--- src/rtl/max7219_frame_rx.sv ---
// MAX7219 3-wire serial frame receiver with a shadow copy of the device register file.
// Samples LOAD/CLK/DIN in the system clock domain and decodes 16-bit MSB-first frames.
module max7219_frame_rx #(
    parameter int unsigned SYNC_STAGES = 2
) (
    input  logic       clk,
    input  logic       rst_n,
    input  logic       sclk_in,
    input  logic       din_in,
    input  logic       load_in,
    output logic       frame_valid,
    output logic       frame_err,
    output logic [3:0] frame_addr,
    output logic [7:0] frame_data,
    input  logic [2:0] rd_sel,
    output logic [7:0] rd_digit,
    output logic [7:0] decode_mode,
    output logic [3:0] intensity,
    output logic [2:0] scan_limit,
    output logic       shutdown_n,
    output logic       display_test
);

    typedef enum logic {StIdle, StShift} state_t;

    logic [SYNC_STAGES-1:0] r_sclk_sync;
    logic [SYNC_STAGES-1:0] r_din_sync;
    logic [SYNC_STAGES-1:0] r_load_sync;
    logic                   r_sclk_hist;
    logic                   r_load_hist;

    logic w_sclk;
    logic w_din;
    logic w_load;
    logic w_sclk_rise;
    logic w_load_rise;
    logic w_load_fall;

    // load resets high so a link held low through reset still yields a falling edge
    always_ff @(posedge clk or negedge rst_n) begin
        if (!rst_n) begin
            r_sclk_sync <= '0;
            r_din_sync  <= '0;
            r_load_sync <= '1;
            r_sclk_hist <= 1'b0;
            r_load_hist <= 1'b1;
        end else begin
            r_sclk_sync <= {r_sclk_sync[SYNC_STAGES-2:0], sclk_in};
            r_din_sync  <= {r_din_sync[SYNC_STAGES-2:0], din_in};
            r_load_sync <= {r_load_sync[SYNC_STAGES-2:0], load_in};
            r_sclk_hist <= w_sclk;
            r_load_hist <= w_load;
        end
    end

    assign w_sclk      = r_sclk_sync[SYNC_STAGES-1];
    assign w_din       = r_din_sync[SYNC_STAGES-1];
    assign w_load      = r_load_sync[SYNC_STAGES-1];
    assign w_sclk_rise = w_sclk & ~r_sclk_hist;
    assign w_load_rise = w_load & ~r_load_hist;
    assign w_load_fall = ~w_load & r_load_hist;

    state_t      r_state;
    state_t      w_state_next;
    // D15..D12 are don't-care, so only the low 12 frame bits are retained
    logic [11:0] r_shift;
    logic [11:0] w_shift_next;
    logic [4:0]  r_cnt;
    logic [4:0]  w_cnt_next;
    logic        w_eval;
    logic        w_frame_ok;
    logic [3:0]  w_addr;
    logic [7:0]  w_data;

    always_ff @(posedge clk or negedge rst_n) begin
        if (!rst_n) begin
            r_state <= StIdle;
            r_shift <= '0;
            r_cnt   <= '0;
        end else begin
            r_state <= w_state_next;
            r_shift <= w_shift_next;
            r_cnt   <= w_cnt_next;
        end
    end

    // A coincident sclk rise is shifted before the load rise is evaluated
    always_comb begin
        w_state_next = r_state;
        w_shift_next = r_shift;
        w_cnt_next   = r_cnt;
        w_eval       = 1'b0;
        case (r_state)
            StIdle: begin
                if (w_load_fall) begin
                    w_shift_next = '0;
                    w_cnt_next   = '0;
                    w_state_next = StShift;
                end
            end
            StShift: begin
                if (w_sclk_rise) begin
                    w_shift_next = {r_shift[10:0], w_din};
                    if (r_cnt != 5'd31) begin
                        w_cnt_next = r_cnt + 5'd1;
                    end
                end
                if (w_load_rise) begin
                    w_eval       = 1'b1;
                    w_state_next = StIdle;
                end
            end
            default: w_state_next = StIdle;
        endcase
    end

    assign w_frame_ok = w_eval && (w_cnt_next == 5'd16);
    assign w_addr     = w_shift_next[11:8];
    assign w_data     = w_shift_next[7:0];

    logic       r_frame_valid;
    logic       r_frame_err;
    logic [3:0] r_frame_addr;
    logic [7:0] r_frame_data;
    logic [7:0] r_digit [0:7];
    logic [7:0] r_decode_mode;
    logic [3:0] r_intensity;
    logic [2:0] r_scan_limit;
    logic       r_shutdown_n;
    logic       r_display_test;

    always_ff @(posedge clk or negedge rst_n) begin
        if (!rst_n) begin
            r_frame_valid  <= 1'b0;
            r_frame_err    <= 1'b0;
            r_frame_addr   <= '0;
            r_frame_data   <= '0;
            for (int i = 0; i < 8; i++) begin
                r_digit[i] <= '0;
            end
            r_decode_mode  <= '0;
            r_intensity    <= '0;
            r_scan_limit   <= '0;
            r_shutdown_n   <= 1'b0;
            r_display_test <= 1'b0;
        end else begin
            r_frame_valid <= w_frame_ok;
            r_frame_err   <= w_eval & ~w_frame_ok;
            if (w_frame_ok) begin
                r_frame_addr <= w_addr;
                r_frame_data <= w_data;
                for (int i = 0; i < 8; i++) begin
                    if (w_addr == 4'(i + 1)) begin
                        r_digit[i] <= w_data;
                    end
                end
                case (w_addr)
                    4'h9:    r_decode_mode  <= w_data;
                    4'hA:    r_intensity    <= w_data[3:0];
                    4'hB:    r_scan_limit   <= w_data[2:0];
                    4'hC:    r_shutdown_n   <= w_data[0];
                    4'hF:    r_display_test <= w_data[0];
                    default: ;
                endcase
            end
        end
    end

    assign frame_valid  = r_frame_valid;
    assign frame_err    = r_frame_err;
    assign frame_addr   = r_frame_addr;
    assign frame_data   = r_frame_data;
    assign rd_digit     = r_digit[rd_sel];
    assign decode_mode  = r_decode_mode;
    assign intensity    = r_intensity;
    assign scan_limit   = r_scan_limit;
    assign shutdown_n   = r_shutdown_n;
    assign display_test = r_display_test;

endmodule

--- config.mk ---
export PLATFORM = asap7
export DESIGN_NAME = max7219_frame_rx
export DESIGN_NICKNAME = d
export VERILOG_FILES = /design/src/rtl/max7219_frame_rx.sv
export SDC_FILE = /design/constraint.sdc
export NUM_CORES = 1
export LEC_CHECK = 0
export ABC_AREA = 1
export BUFFER_PORTS_ARGS = -buffer_cell BUFx2_ASAP7_75t_R
export CAP_MARGIN = 20
export CORE_ASPECT_RATIO = 1.2
export CORE_MARGIN = 1
export CORE_UTILIZATION = 57
export CORNER = BC
export CTS_CLUSTER_SIZE = 28
export DETAILED_ROUTE_END_ITERATION = 16
export PLACE_DENSITY = 0.77
export SLEW_MARGIN = 20
export SYNTH_ARGS = -nofsm -noshare
export SYNTH_HDL_FRONTEND = slang
export SYNTH_SLANG_ARGS = --single-unit
--- constraint.sdc ---
# times in ps, capacitances in fF
create_clock -name clk -period 293 [get_ports clk]
set_clock_uncertainty 10 [all_clocks]
set_input_delay 43.95 -clock clk [delete_from_list [all_inputs] [get_ports clk]]
set_output_delay 43.95 -clock clk [all_outputs]
set_load 0.5 [all_outputs]
--- asap7_excerpts/config.mk ---
# Some lines of asap7/config.mk
# A value set with ?= is a default, which the design's own settings replace.
export DONT_USE_CELLS          = *x1p*_ASAP7* *xp*_ASAP7*
export DONT_USE_CELLS          += SDF* ICG*
export IO_PLACER_H             ?= M4
export IO_PLACER_V             ?= M5
export MIN_ROUTING_LAYER       ?= M2
export MIN_CLK_ROUTING_LAYER   ?= M4
export MAX_ROUTING_LAYER       ?= M7
--- asap7_excerpts/tech.lef ---
# Some lines of asap7/lef/asap7_tech_1x_201209.lef
LAYER M2
  TYPE ROUTING ;
  DIRECTION HORIZONTAL ;
  WIDTH 0.018 ;
  PITCH 0.045 0.036 ;
END M2
LAYER M3
  TYPE ROUTING ;
  DIRECTION VERTICAL ;
  PITCH 0.036 ;
  WIDTH 0.018 ;
END M3
LAYER M4
  TYPE ROUTING ;
  DIRECTION HORIZONTAL ;
  PITCH 0.048 ;
  WIDTH 0.024 ;
END M4
LAYER M5
  TYPE ROUTING ;
  DIRECTION VERTICAL ;
  PITCH 0.048 ;
  WIDTH 0.024 ;
END M5
LAYER M6
  TYPE ROUTING ;
  DIRECTION HORIZONTAL ;
  PITCH 0.064 ;
  WIDTH 0.032 ;
END M6
LAYER M7
  TYPE ROUTING ;
  DIRECTION VERTICAL ;
  PITCH 0.064 ;
  WIDTH 0.032 ;
  TYPE ROUTING ;
  DIRECTION VERTICAL ;
END M7
# Some lines of asap7/lef/asap7sc7p5t_28_R_1x_220121a.lef
SITE asap7sc7p5t
  CLASS CORE ;
  SIZE 0.054 BY 0.270 ;
END asap7sc7p5t
--- asap7_excerpts/setRC.tcl ---
# Some lines of asap7/setRC.tcl
# kohm/um and fF/um, for estimates until the routed wires are extracted.
set_layer_rc -layer M2 -resistance 4.62311E-02 -capacitance 1.84542E-01
set_layer_rc -layer M3 -resistance 3.63251E-02 -capacitance 1.53955E-01
set_layer_rc -layer M4 -resistance 2.03083E-02 -capacitance 1.89434E-01
set_layer_rc -layer M5 -resistance 1.93005E-02 -capacitance 1.71593E-01
set_layer_rc -layer M6 -resistance 1.18619E-02 -capacitance 1.76146E-01
set_layer_rc -layer M7 -resistance 1.25311E-02 -capacitance 1.47030E-01
set_wire_rc -signal -resistance 3.23151E-02 -capacitance 1.73323E-01
set_wire_rc -clock -resistance 5.13971E-02 -capacitance 1.44549E-01
--- asap7_excerpts/cells.lib ---
/* Parts of the Liberty data used for synthesis and timing (excerpt, values as in the source).
   Cells: for some kinds of gate, the type with the most instances after synthesis (run 1). Some
   cells of the worst setup path after synthesis (run 1) are included. Some of that path's arcs have
   their delay table, with only the index points near the path's slews and loads. Further tables are
   examples, with their first few index points only. Units and nominal conditions, the same in each
   file, are given once. Everything else is left out. */
/* asap7/lib/NLDM/asap7sc7p5t_INVBUF_RVT_FF_nldm_220122.lib.gz */
library (asap7sc7p5t_INVBUF_RVT_FF_nldm_211120) {
  delay_model : table_lookup;
  capacitive_load_unit (1,ff);
  leakage_power_unit : "1pW";
  time_unit : "1ps";
  voltage_unit : "1V";
  input_threshold_pct_fall : 50;
  input_threshold_pct_rise : 50;
  nom_temperature : 0;
  nom_voltage : 0.77;
  output_threshold_pct_fall : 50;
  output_threshold_pct_rise : 50;
  slew_lower_threshold_pct_fall : 10;
  slew_lower_threshold_pct_rise : 10;
  slew_upper_threshold_pct_fall : 90;
  slew_upper_threshold_pct_rise : 90;
  operating_conditions (PVT_0P77V_0C) {
    process : 1;
    temperature : 0;
    voltage : 0.77;
  }
  lu_table_template (delay_template_7x7_x1) {
    variable_1 : input_net_transition;
    variable_2 : total_output_net_capacitance;
  }
  cell (BUFx3_ASAP7_75t_R) {
    area : 0.08748;
    pin (Y) {
      direction : output;
      function : "A";
      timing () {
        related_pin : "A";
        timing_sense : positive_unate;
        timing_type : combinational;
        cell_fall (delay_template_7x7_x1) {
          index_1 ("5, 10");
          index_2 ("5.76, 11.52, 23.04, 46.08");
          values ( \
            "16.5021, 21.2998, 30.376, 48.2728", \
            "18.1104, 22.91, 31.9999, 49.9048" \
          );
        }
      }
    }
    pin (A) {
      direction : input;
      capacitance : 0.693513;
    }
  }
  cell (INVx1_ASAP7_75t_R) {
    area : 0.04374;
    leakage_power () {
      value : 32.6162;
    }
    pin (Y) {
      direction : output;
      function : "!A";
    }
    pin (A) {
      direction : input;
      capacitance : 0.683716;
    }
  }
}
/* asap7/lib/NLDM/asap7sc7p5t_OA_RVT_FF_nldm_211120.lib.gz */
library (asap7sc7p5t_OA_RVT_FF_nldm_211120) {
  lu_table_template (delay_template_7x7_x1) {
    variable_1 : input_net_transition;
    variable_2 : total_output_net_capacitance;
  }
  cell (OAI21x1_ASAP7_75t_R) {
    area : 0.11664;
    leakage_power () {
      value : 91.5746;
    }
    pin (Y) {
      direction : output;
      function : "(!A1 * !A2) + (!B)";
      timing () {
        related_pin : "A2";
        timing_sense : negative_unate;
        timing_type : combinational;
        cell_rise (delay_template_7x7_x1) {
          index_1 ("5, 10, 20");
          index_2 ("2.88, 5.76");
          values ( \
            "13.1941, 20.5259", \
            "14.4116, 21.754", \
            "16.8088, 24.1873" \
          );
        }
      }
    }
    pin (A1) {
      direction : input;
      capacitance : 1.23921;
    }
    pin (A2) {
      direction : input;
      capacitance : 1.07892;
    }
    pin (B) {
      direction : input;
      capacitance : 1.37889;
    }
  }
}
/* asap7/lib/NLDM/asap7sc7p5t_SIMPLE_RVT_FF_nldm_211120.lib.gz */
library (asap7sc7p5t_SIMPLE_RVT_FF_nldm_250407) {
  lu_table_template (delay_template_7x7) {
    variable_1 : input_net_transition;
    variable_2 : total_output_net_capacitance;
  }
  cell (AND2x2_ASAP7_75t_R) {
    area : 0.08748;
    pin (Y) {
      direction : output;
      function : "(A * B)";
      timing () {
        related_pin : "B";
        timing_sense : positive_unate;
        timing_type : combinational;
        cell_fall (delay_template_7x7) {
          index_1 ("20, 40");
          index_2 ("1.44, 2.88, 5.76");
          values ( \
            "18.7696, 20.9977, 24.8384", \
            "23.5796, 25.9486, 29.8863" \
          );
        }
      }
    }
    pin (A) {
      direction : input;
      capacitance : 0.565527;
    }
    pin (B) {
      direction : input;
      capacitance : 0.577011;
    }
  }
  cell (NAND2x1_ASAP7_75t_R) {
    area : 0.08748;
    cell_leakage_power : 73.0228;
    leakage_power () {
      value : 73.0228;
    }
    pin (Y) {
      direction : output;
      function : "(!A) + (!B)";
    }
    pin (A) {
      direction : input;
      capacitance : 1.07898;
    }
    pin (B) {
      direction : input;
      capacitance : 1.08055;
    }
  }
  cell (NOR2x2_ASAP7_75t_R) {
    area : 0.1458;
    pin (Y) {
      direction : output;
      function : "(!A * !B)";
      timing () {
        related_pin : "B";
        timing_sense : negative_unate;
        timing_type : combinational;
        cell_fall (delay_template_7x7) {
          index_1 ("10, 20");
          index_2 ("5.76, 11.52");
          values ( \
            "12.7118, 19.545", \
            "15.7468, 22.679" \
          );
        }
      }
    }
    pin (A) {
      direction : input;
      capacitance : 2.10831;
    }
    pin (B) {
      direction : input;
      capacitance : 2.22658;
    }
  }
}
/* asap7/lib/NLDM/asap7sc7p5t_SEQ_RVT_FF_nldm_220123.lib */
library (asap7sc7p5t_SEQ_RVT_FF_nldm_220123) {
  power_lut_template (passive_power_template_7x1) {
    variable_1 : input_transition_time;
  }
  cell (DFFASRHQNx1_ASAP7_75t_R) {
    area : 0.37908;
    leakage_power () {
      value : 190.671;
    }
    pin (QN) {
      direction : output;
      function : "IQN";
    }
    pin (CLK) {
      direction : input;
      capacitance : 0.503152;
      internal_power () {
        when : "(!D * !RESETN * !SETN * !QN)";
        rise_power (passive_power_template_7x1) {
          index_1 ("5, 10");
          values ( \
            "0.3345, 0.32966" \
          );
        }
      }
    }
    pin (D) {
      direction : input;
      capacitance : 0.623429;
    }
    pin (RESETN) {
      direction : input;
      capacitance : 0.802909;
    }
    pin (SETN) {
      direction : input;
      capacitance : 1.16446;
    }
    ff (IQN,IQNN) {
      clear : "!SETN";
      clocked_on : "CLK";
      next_state : "!D";
      preset : "!RESETN";
    }
  }
}
# ---- Word level (Yosys, flattened, before mapping)
# Index checks and enable logic that the tools add are counted.
# W data, S select, Z words.
dict set report word_totals {
  reg_bits 121
  in_bits 8
  output_inout_bits 39
  word_cells 81
}
dict set report op_classes {
  add_sub_neg 1
  n_lt_le_gt_ge 1
  eq_ne 15
  n_mux 15
  n_bitwise 10
  n_reduce_logical 14
}
# op n
set op_table {}
lappend op_table {{$reduce_and A2 Y1} 13}
lappend op_table {{$bmux W8 S3} 1}
lappend op_table {{$eq A4 B4 Y1 const B} 6}
lappend op_table {{$mux W12} 2}
lappend op_table {{$pmux W12 S2} 1}
lappend op_table {{$eq A4 B3 Y1 const B} 4}
lappend op_table {{$mux W8} 2}
lappend op_table {{$mux W5} 3}
lappend op_table {{$pmux W5 S2} 1}
lappend op_table {{$eq A4 B2 Y1 const B} 2}
lappend op_table {{$add A5 B1 Y5 const B} 1}
lappend op_table {{$eq A5 B5 Y1 const B} 1}
lappend op_table {{$ne A5 B5 Y1 const B} 1}
lappend op_table {{$not A1 Y1} 5}
lappend op_table {{$and A1 B1 Y1} 4}
lappend op_table {{$eq A4 B1 Y1 const B} 1}
lappend op_table {{$ge A4 B4 Y1 const B} 1}
lappend op_table {{$mux W1} 4}
lappend op_table {{$not A3 Y4} 1}
lappend op_table {{$pmux W1 S2} 1}
lappend op_table {{$logic_and A1 B1 Y1} 1}

# ---- Logic depth before layout (Yosys ltp)
# Gate-level depths: netlist (run 1).
dict set report logic_depth {
  ltp_word 8
  mapped_depth 13
}

# ---- Worst setup path before layout (run 1)
# No wires, ideal clock.
dict set report synth_timing {
  path_type {register to register}
  start {reg r_sclk_hist}
  end {reg r_digit[10] in the netlist's numbering}
  setup_ps 15.0
  arrival_ps 236.1
  setup_slack_ps 31.9
  stages_incl_launch_ff 13
  path_buffers 2
  period_less_slack_ps 261.1
  path_cell_list {DFFASRHQNx1 INVx2 NOR2x2 NAND2x2 BUFx3 NOR2x1 OAI21x1 NOR2x1 AND2x2 BUFx3 INVx5 OAI21x1 NAND2x1}
}
dict set report synth_via {
  elab_chain_cells 7
  elab_cells_between_ends 10
}
# element line
set synth_rtl {}
lappend synth_rtl {{from (decl)} 29} ;# logic r_sclk_hist;
lappend synth_rtl {{from (signal assigned)} 51} ;# r_sclk_hist <= w_sclk;
lappend synth_rtl {{$not A1 Y1 (*)} 59} ;# assign w_sclk_rise = w_sclk & ~r_sclk_hist;
lappend synth_rtl {{$and A1 B1 Y1 (*)} 59}
lappend synth_rtl {{$mux W5} 102} ;# if (w_sclk_rise) begin
lappend synth_rtl {{$pmux W5 S2} 93} ;# case (r_state)
lappend synth_rtl {{$eq A5 B5 Y1} 117} ;# assign w_frame_ok = w_eval && (w_cnt_next == 5'd16);
lappend synth_rtl {{$logic_and A1 B1 Y1} 117}
lappend synth_rtl {{$reduce_and A2 Y1 (no line)} n/a}
lappend synth_rtl {{to (signal, indexed assignment)} 154} ;# r_digit[i] <= w_data;
lappend synth_rtl {{to (decl)} 125} ;# logic [7:0] r_digit [0:7];
# Every way passes the cells marked *; elsewhere a longest branch is shown, timed or not.
# A chain may end at the register's enable or synchronous reset.

# ---- Worst setup path in the final report (run 1)
dict set report layout_timing {
  start {reg r_state}
  end {reg r_decode_mode[7] (netlist: decode_mode[7])}
}
dict set report layout_via {
  elab_chain_cells 5
  elab_cells_between_ends 8
}
# element line
set layout_rtl {}
lappend layout_rtl {{from (decl)} 63} ;# state_t r_state;
lappend layout_rtl {{from (signal assigned)} 77} ;# r_state <= StIdle;
lappend layout_rtl {{from (signal assigned)} 81} ;# r_state <= w_state_next;
lappend layout_rtl {{$not A1 Y1} n/a}
lappend layout_rtl {{$pmux W5 S2} 93}
lappend layout_rtl {{$eq A5 B5 Y1} 117}
lappend layout_rtl {{$logic_and A1 B1 Y1} 117}
lappend layout_rtl {{$reduce_and A2 Y1 (no line)} n/a}
lappend layout_rtl {{to (signal assigned)} 158} ;# 4'h9: r_decode_mode <= w_data;
lappend layout_rtl {{to (decl)} 126} ;# logic [7:0] r_decode_mode;
# Several ways; a longest one is shown, not always the timed one.

# ---- Use of the excerpt's cells after synthesis (run 1)
# cell_type n area_um2
set synth_cells_by_type {}
lappend synth_cells_by_type {DFFASRHQNx1 121 45.869}
lappend synth_cells_by_type {INVx1 121 5.293}
lappend synth_cells_by_type {NAND2x1 114 9.973}
lappend synth_cells_by_type {OAI21x1 107 12.480}
lappend synth_cells_by_type {AND2x2 15 1.312}
lappend synth_cells_by_type {BUFx3 15 1.312}
lappend synth_cells_by_type {NOR2x2 6 0.875}
lappend synth_cells_by_type {{other types (18)} 288 32.032}
lappend synth_cells_by_type {total 787 109.146}

# ---- Slew, load and delay along the worst setup path after synthesis (run 1)
# No wires, ideal clock.
dict set report synth_launch {
  path_type {register to register}
  launch_clk_at_ps 0.0
}
# cell_type pins edges input_slew_ps load_cap_fF cell_delay_ps t_out_ps
set synth_path_arcs {}
lappend synth_path_arcs {DFFASRHQNx1 {CLK to QN} {rise to fall} 0.0 2.37 43.0 43.0}
lappend synth_path_arcs {INVx2 {A to Y} {fall to rise} 24.1 2.23 10.6 53.5}
lappend synth_path_arcs {NOR2x2 {B to Y} {rise to fall} 12.6 7.99 16.2 69.7}
lappend synth_path_arcs {NAND2x2 {B to Y} {fall to rise} 28.3 5.25 18.8 88.5}
lappend synth_path_arcs {BUFx3 {A to Y} {rise to rise} 22.9 11.04 25.8 114.3}
lappend synth_path_arcs {NOR2x1 {B to Y} {rise to fall} 25.2 1.08 10.8 125.1}
lappend synth_path_arcs {OAI21x1 {A2 to Y} {fall to rise} 13.3 4.63 19.7 144.7}
lappend synth_path_arcs {NOR2x1 {A to Y} {rise to fall} 32.9 2.29 18.2 162.9}
lappend synth_path_arcs {AND2x2 {B to Y} {fall to fall} 21.0 0.69 17.8 180.8}
lappend synth_path_arcs {BUFx3 {A to Y} {fall to fall} 5.7 13.49 23.1 203.9}
lappend synth_path_arcs {INVx5 {A to Y} {fall to rise} 25.2 9.91 14.4 218.2}
lappend synth_path_arcs {OAI21x1 {A1 to Y} {rise to fall} 18.1 1.05 8.2 226.5}
lappend synth_path_arcs {NAND2x1 {A to Y} {fall to rise} 12.0 0.62 9.7 236.1}
dict set report synth_path_end {
  arrival_ps 236.1
  required_ps 268.0
  setup_slack_ps 31.9
}

==> results.py, run 1 <==
metrics = {
    "place": {
        "dp_cells": 1041,
        "gp_congestion": 0.551,
        "dp_slack_ps": 19.4,
        "dpl.hpwl_mm": 1.44,
        "port_buffers": 46,
    },
    "critical_path": {
        "reg2reg_depth": 11,
        "path_class": "flop to flop",
        "worstPathArrival_ps": 316,
        "crit_path_max_fanout": 17,
        "endpoint_kind": "flop",
        "startpoint": "r_state",
        "worst_ep_required_time_ps": 329,
        "timing.rr.start": "r_state",
        "cp-start-kind": "flop",
    },
    "synth": {
        "synth-seq-cells": 121,
        "synth_area_per_cell_sq_um": 0.139,
        "yosysWarnings": 1,
        "ys_types": 25,
        "synthCells": 787,
        "netlist_area_sq_um": 109,
        "seq_area_frac_synth": 0.420,
    },
    "cts": {
        "cts_resized": 0,
        "cts_buffer_depth": 2,
        "htree_levels": 4,
        "cts_buffers": 17,
        "clk_pin_slew_worst_paths_ps": 11,
        "cts_tree": "built",
        "cts_num_sinks": 121,
        "cts-root-buf": "BUFx4",
        "clock_latency_ps": 62,
    },
    "timing": {
        "setup_violations": 0,
        "max_freq_mhz": 3570,
        "post-route-period-util": 0.955,
        "fin_ws_ps": 13.1,
        "period_minus_slack_ps": 280,
        "hold_viol": 0,
        "tns_ps": 0,
        "rsz0062_at_grt": "no",
        "worst_slew_pin_slew_ps": 141,
        "slew_violations": 0,
        "slew_headroom": 0.558,
    },
    "floorplan": {
        "start_util": 0.584,
        "coreArea_sq_um": 187,
        "die_area_sq_um": 251,
        "std_cell_rows": 55,
        "io-pin-count": 47,
        "dieWidth_microns": 14.6,
        "die_h_microns": 17.2,
    },
    "hold_path": {
        "hold_path.class": "input pin to asynchronous set/reset pin",
    },
    "cells_and_area": {
        "antenna_cells": 0,
        "area_growth_pct": 15.1,
        "layout-drive-gt1-share": 0.174,
        "finalNetCount": 968,
        "n_fill_cell": 973,
        "instances_no_fill": 1082,
    },
    "routing": {
        "first_pass_iters": 4,
        "wl_per_cell_microns": 1.88,
        "dr_total_vias": 6980,
        "avgViaCountPerCell": 6.45,
        "ant_nets": 0,
        "first_iter_violations": 126,
        "totalWireLength_mm": 2.04,
        "drc": 0,
    },
    "grt": {
        "grt_max_degree": 58,
        "first_global_vias": 6602,
        "top_usage_layer": "M2",
        "globalRoutem4Util": 0.0239,
        "grt_pass1_wl_mm": 3.33,
        "use_m2": 0.238,
        "overflow": 0,
        "grtUsagem3": 0.218,
        "grt_usage": 0.104,
    },
    "power_and_ir_drop": {
        "power.density_mw_per_mm2": 9530,
        "ir_drop_mv": 3.19,
        "leakage_nw": 62.7,
    },
    "status": {
        "status": "completed",
    },
    "flow_run": {
        "maxCapViolations": 0,
    },
}
logic make-up after synthesis:
family,Yosys count,share of synthesized area
other,1,0.000401
flip-flops,121,0.420
buffers and inverters,190,0.105
AND/OR/NAND/NOR,272,0.279
AO/OA/AOI/OAI,203,0.195
cell usage in the layout (no fill, tap or decap), types with 4 or more instances in the layout:
cell type,netlist,routed
INVx1,121,121
DFFASRHQNx1,121,121
TIEHIx1,1,121
NAND2x1,114,113
OAI21x1,107,107
NAND3x1,84,84
AO21x1,80,80
BUFx2,27,57
NOR2x1,46,46
BUFx3,15,23
BUFx10,0,16
AND2x2,15,15
OA21x2,10,10
BUFx6f,8,9
INVx3,1,7
NOR2x2,6,6
INVx4,6,6
AOI21x1,5,5
BUFx8,0,5
INVx2,4,4
INVx5,4,4
cell type report:
type                    count  area (sq um)  share of cell area
clock inverters             6         0.437             0.00348
repair buffers             88          7.77              0.0619
tie cells                 121          5.29              0.0421
clock buffers              25          4.62              0.0368
well taps                 110          3.21              0.0255
flip-flops and latches    121          45.9               0.365
inverters                 136          6.53              0.0520
multi-input cells         475          51.8               0.413
critical path, stage by stage, from the launching register on:
cell,delay [ps]
DFFASRHQNx1,66
INVx4,18
NAND2x2,24
NOR2x1,12
NAND2x1,18
NAND2x1,10
NAND2x1,12
NOR2x1,13
NAND2x2,15
BUFx3,32
OAI21x1,12
NAND2x1,11
routing by layer:
metal | part of all wire | routed length [microns]
M2 | 0.36 | 736
M3 | 0.54 | 1090
M6 | 0 | 0
M5 | 0.021 | 42
M7 | 0 | 0
M4 | 0.081 | 165
state kept, by name, summed over array words and instances, names as in the netlist, 2 cells and up:
| name | flops |
|---|---|
| r_sclk_sync | 2 |
| r_din_sync | 2 |
| r_load_sync | 2 |
| r_shift | 12 |
| frame_addr | 4 |
| scan_limit | 3 |
| frame_data | 8 |
| r_cnt | 5 |
| decode_mode | 8 |
| r_digit | 64 |
| intensity | 4 |
cells in the mapped netlist:
cell	count	area, sq um
AND2x2	15	1.31
AND3x1	3	0.262
AO21x1	80	7.00
AO31x2	1	0.233
AOI21x1	5	0.583
BUFx2	27	1.97
BUFx3	15	1.31
BUFx4f	4	0.467
BUFx6f	8	1.17
DFFASRHQNx1	121	45.9
INVx1	121	5.29
INVx2	4	0.233
INVx3	1	0.0729
INVx4	6	0.525
INVx5	4	0.408
NAND2x1	114	9.97
NAND2x2	2	0.292
NAND3x1	84	13.5
NOR2x1	46	4.02
NOR2x2	6	0.875
NOR3x1	1	0.160
OA21x2	10	1.02
OAI21x1	107	12.5
OR4x1	1	0.102
TIEHIx1	1	0.0437
per-stage QoR:
stage / hold slack (ps) / utilization / power, mW / cell area (sq um)
2_1_floorplan: 8.16 / - / 0.479 / 114
3_3_place_gp: 21.4 / 0.641 / 0.506 / 120
3_5_place_dp: 21.3 / 0.641 / 0.506 / 120
4_1_cts: 4.66 / 0.672 / 1.20 / 126
5_1_grt: 3.99 / 0.672 / 1.23 / 126
6_report: 2.59 / 0.672 / 1.20 / 126
power by group:
part / internal [mW] / switching (mW)
Clock: 0.439 / 0.256
Sequential: 0.360 / 0.00934
Combinational: 0.0419 / 0.0906
Total: 0.841 / 0.356
repair_timing:
| action | 4_1_cts | 5_1_grt |
|---|---|---|
| endpoints found under the hold margin | 36 | 0 |
| hold buffers | 10 | 0 |
| setup buffers | 0 | 0 |
path summary, 6_finish.rpt:
path / to / slack (ps)
hold reg to reg: r_sclk_sync[1] / 19
setup / recovery: decode_mode[7] / 13
hold / removal: decode_mode[1] / 3
min in group clk: r_din_sync[0] / 7
max in group asynchronous: r_digit[31] / 186
setup reg to reg: decode_mode[7] / 13
(Power assumes the default switching activity.)
==> run 2, diff against run 1 <==
==> constraint.sdc (replaced) <==
# times in ps, capacitances in fF
create_clock -name clk -period 280 [get_ports clk]
set_clock_uncertainty 10 [all_clocks]
set_input_delay 42 -clock clk [delete_from_list [all_inputs] [get_ports clk]]
set_output_delay 42 -clock clk [all_outputs]
set_load 0.5 [all_outputs]
==> run 2 against run 1 <==
  * Design area rose by 0.42%
  * Critical path type unchanged
  * Fmax grew 2.3%
  * Worst setup slack worse by 6.7 ps
  * Hold slack gained 3.3 ps
  * Flip-flop and latch count unchanged
  * Via count is 0.23% lower
  * Utilization up 0.28 points
==> results.py, run 2 (synthesized netlist as in run 1, its figures left out) <==
metrics = {
    "cts": {
        "cts_tree": "built",
        "htree_levels": 4,
        "clk_pin_slew_worst_paths_ps": 11,
        "cts_buffer_depth": 2,
        "cts_buffers": 17,
        "cts-root-buf": "BUFx4",
        "clock_latency_ps": 61,
        "cts_resized": 0,
        "cts_num_sinks": 121,
    },
    "timing": {
        "worst_slew_pin_slew_ps": 124,
        "max_freq_mhz": 3660,
        "rsz0062_at_grt": "yes",
        "setup_violations": 0,
        "period_minus_slack_ps": 274,
        "slew_headroom": 0.613,
        "slew_violations": 0,
        "hold_viol": 0,
        "fin_ws_ps": 6.41,
        "tns_ps": 0,
        "post-route-period-util": 0.977,
    },
    "grt": {
        "grt_max_degree": 75,
        "use_m2": 0.233,
        "first_global_vias": 6538,
        "grtUsagem3": 0.219,
        "globalRoutem4Util": 0.0226,
        "grt_usage": 0.102,
        "top_usage_layer": "M2",
        "overflow": 0,
        "grt_pass1_wl_mm": 3.27,
    },
    "cells_and_area": {
        "top_regs": "r_digit x64, r_shift x12",
        "mostFrequentLayoutCells": "INVx1, DFFASRHQNx1, TIEHIx1",
        "finalNetCount": 973,
        "area_growth_pct": 15.5,
        "largest_reg_flops": 64,
        "instances_no_fill": 1087,
        "largest_register": "r_digit",
        "layout-drive-gt1-share": 0.178,
        "finish.instance_area_sq_um": 126,
        "antenna_cells": 0,
    },
    "place": {
        "dpl.hpwl_mm": 1.44,
        "placed_area_sq_um": 120,
        "port_buffers": 46,
        "dp_cells": 1040,
        "gp_congestion": 0.562,
        "dp_slack_ps": 4.63,
    },
    "critical_path": {
        "crit_path_max_fanout": 13,
        "crit_slowest_cell": "DFFASRHQNx1",
        "path_class": "flop to flop",
        "worst_ep_required_time_ps": 316,
        "slowest_delay_ps": 46,
        "worstPathArrival_ps": 310,
        "crit_chain": "INVx2 -> NOR2x1 -> NAND2x2 -> BUFx3 -> OAI21x1 -> INVx1 -> NOR2x1 -> AND2x2 -> INVx4 -> OAI21x1 -> NAND2x1",
        "path_buf_inv": 4,
        "critPathTopFamily": "simple AND/OR/NAND/NOR gates",
        "cp-start-kind": "flop",
        "endpoint_kind": "flop",
    },
    "routing": {
        "wl_per_cell_microns": 1.86,
        "ant_nets": 0,
        "avgViaCountPerCell": 6.41,
        "first_iter_violations": 170,
        "totalWireLength_mm": 2.02,
        "drc": 0,
        "dr_total_vias": 6964,
        "first_pass_iters": 4,
    },
    "floorplan": {
        "start_util": 0.584,
        "coreArea_sq_um": 187,
        "std_cell_rows": 55,
        "dieWidth_microns": 14.6,
        "io-pin-count": 47,
        "die_h_microns": 17.2,
        "die_area_sq_um": 251,
    },
    "flow_run": {
        "maxCapViolations": 0,
    },
    "power_and_ir_drop": {
        "power.density_mw_per_mm2": 10100,
        "ir_drop_mv": 5.22,
        "leakage_nw": 63.1,
    },
    "status": {
        "status": "completed",
    },
    "hold_path": {
        "hold_path.class": "input pin to flop",
    },
}
run 2: cell count changes in the layout (fill, tap and decap cells not counted), sizes merged:
cell  previous run  this run
BUF            113       119
INV            142       141
run 2: worst paths after layout:
check	startpoint	end	slack [ps]	cells after the start
max	r_load_sync[1]	r_digit[38]	6	11
min	din_in	r_din_sync[0]	6	4
max reg2reg	r_load_sync[1]	r_digit[38]	6	11
min reg2reg	r_din_sync[0]	r_din_sync[1]	21	1
max in group asynchronous	rst_n	r_digit[60]	188	5
min in group asynchronous	rst_n	r_load_sync[1]	6	4
run 2: report_power, final:
group	internal, mW	switching (mW)
registers	0.377	0.00861
logic	0.0500	0.0977
clock network	0.478	0.266
total	0.905	0.372
run 2: per-layer routing:
metal,wire length (microns),vias up
M2,724,3848
M4,163,39
M6,0,0
M5,38,0
M1,-,2709
M3,1090,368
M7,0,-
run 2: worst min-delay path, cell delays in order:
cell	delay [ps]
BUFx2	10
BUFx2	12
BUFx2	12
BUFx2	12
run 2: through the flow:
stage,hold WS (ps),power (mW),utilization
after global placement,21.2,0.533,0.640
after global routing,3.07,1.31,0.675
after floorplan,6.21,0.501,-
after detailed placement,21.4,0.534,0.640
final,5.87,1.28,0.675
after CTS,3.78,1.28,0.673
run 2: cell type report:
cell class	instances	area, sq um
fill	981	60.7
multi-input combinational	475	51.8
sequential	121	45.9
timing repair buffer	93	8.16
inverter	136	6.53
tie	121	5.29
clock buffer	26	4.81
tap	110	3.21
clock inverter	5	0.379
run 2: what timing repair did:
item                                    CTS  global route
endpoints found under the hold margin    29             0
endpoints found under the setup margin    0            75
hold buffers                             13             0
setup buffers                             0             3
==> run 3, diff against run 2 <==
==> constraint.sdc (replaced) <==
# times in ps, capacitances in fF
create_clock -name clk -period 330 [get_ports clk]
set_clock_uncertainty 10 [all_clocks]
set_input_delay 49.5 -clock clk [delete_from_list [all_inputs] [get_ports clk]]
set_output_delay 49.5 -clock clk [all_outputs]
set_load 0.5 [all_outputs]
==> run 3 against run 2 <==
  * Utilization is 0.91 points lower
  * Via count grew 0.33%
  * Sequential share of layout area grew 0.49 points
  * Largest cell class unchanged
==> results.py, run 3 (synthesized netlist as in run 1, its figures left out) <==
metrics = {
    "timing": {
        "slew_headroom": 0.563,
        "fin_ws_ps": 30.5,
        "max_freq_mhz": 3340,
        "hold_viol": 0,
        "worst_slew_pin_slew_ps": 140,
        "whs_ps": 8.41,
        "slew_violations": 0,
        "setup_violations": 0,
        "rsz0062_at_grt": "no",
        "tns_ps": 0,
        "period_minus_slack_ps": 299,
        "post-route-period-util": 0.908,
    },
    "critical_path": {
        "r2r_setup_slack_ps": 31,
        "path_class": "flop to flop",
        "timing.rr.start": "r_load_sync[1]",
        "endpoint_kind": "flop",
        "crit_path_max_fanout": 24,
        "r2r_end": "intensity[3]",
        "cp-start-kind": "flop",
        "startpoint": "r_load_sync[1]",
        "worstPathArrival_ps": 335,
        "reg2reg_depth": 12,
        "worst_ep_required_time_ps": 366,
    },
    "cts": {
        "htree_levels": 4,
        "clock_latency_ps": 61,
        "cts_buffers": 17,
        "cts_setup_buffers": 0,
        "hold_buffers": 10,
        "clk_pin_slew_worst_paths_ps": 12,
        "cts-root-buf": "BUFx4",
        "cts_tree": "built",
        "cts_buffer_depth": 2,
        "cts_resized": 0,
        "cts_num_sinks": 121,
    },
    "cells_and_area": {
        "finalNetCount": 951,
        "layout-drive-gt1-share": 0.160,
        "instances_no_fill": 1066,
        "antenna_cells": 0,
        "area_growth_pct": 14.0,
        "utilization": 0.666,
        "largest_reg_flops": 64,
        "top_regs": "r_digit x64, r_shift x12",
        "largest_register": "r_digit",
        "finish.instance_area_sq_um": 124,
        "mostFrequentLayoutCells": "INVx1, DFFASRHQNx1, TIEHIx1",
    },
    "place": {
        "placed_area_sq_um": 118,
        "dpl.hpwl_mm": 1.37,
        "dp_slack_ps": 39.6,
        "port_buffers": 46,
        "gp_congestion": 0.552,
        "dp_cells": 1024,
    },
    "grt": {
        "overflow": 0,
        "grt_usage": 0.103,
        "grt_max_degree": 57,
        "first_global_vias": 6479,
        "grt_pass1_wl_mm": 3.26,
    },
    "floorplan": {
        "io-pin-count": 47,
        "die_area_sq_um": 251,
        "dieWidth_microns": 14.6,
        "die_h_microns": 17.2,
        "start_util": 0.584,
        "coreArea_sq_um": 187,
        "std_cell_rows": 55,
    },
    "routing": {
        "dr_total_vias": 6987,
        "first_iter_violations": 142,
        "wl_per_cell_microns": 1.90,
        "ant_nets": 0,
        "first_pass_iters": 4,
        "drc": 0,
        "totalWireLength_mm": 2.03,
        "avgViaCountPerCell": 6.55,
    },
    "status": {
        "status": "completed",
    },
    "power_and_ir_drop": {
        "ir_drop_mv": 3.83,
        "finalPower_mw": 1.13,
        "leakage_nw": 61.0,
        "power.density_mw_per_mm2": 9060,
    },
    "hold_path": {
        "hold_path.class": "input pin to asynchronous set/reset pin",
    },
    "flow_run": {
        "maxCapViolations": 0,
    },
}
==> run 3: worst max-delay path: stages, from the launching register on <==
cell,delay [ps]
DFFASRHQNx1,50
INVx2,13
NOR2x1,16
NAND2x2,30
OAI21x1,22
INVx1,12
NAND2x1,8
NAND2x1,12
NOR2x1,13
NAND2x2,18
BUFx3,40
OAI21x1,14
NAND2x1,12
==> run 3: worst max-delay path by stage <==
stage                                 to
after floorplan              r_digit[10]
after global placement    decode_mode[2]
after detailed placement  decode_mode[5]
after CTS                 decode_mode[5]
after global routing        intensity[3]
final                       intensity[3]
==> run 3: area by class of cell <==
| type | instances | area (sq um) |
|---|---|---|
| clock buffers | 29 | 5.50 |
| clock inverters | 3 | 0.233 |
| multi-input cells | 475 | 51.8 |
| fillers | 1013 | 62.4 |
| inverters | 136 | 6.53 |
| well taps | 110 | 3.21 |
| flip-flops and latches | 121 | 45.9 |
| tie cells | 121 | 5.29 |
| repair buffers | 71 | 5.93 |
==> run 3: report_power, final <==
part	total, mW	internal (mW)	switching, mW	leakage, nW
clock	0.684	0.460	0.224	5.28
combinational	0.113	0.0344	0.0785	43.5
sequential	0.330	0.320	0.00972	12.2
==> run 3: metal layers <==
| layer | track usage | wire length, microns | part of all wire |
|---|---|---|---|
| M7 | 0 | 0 | 0 |
| M2 | 0.243 | 725 | 0.36 |
| M5 | 0.0232 | 39 | 0.019 |
| M6 | 0 | 0 | 0 |
| M3 | 0.211 | 1070 | 0.53 |
| M4 | 0.0259 | 191 | 0.094 |
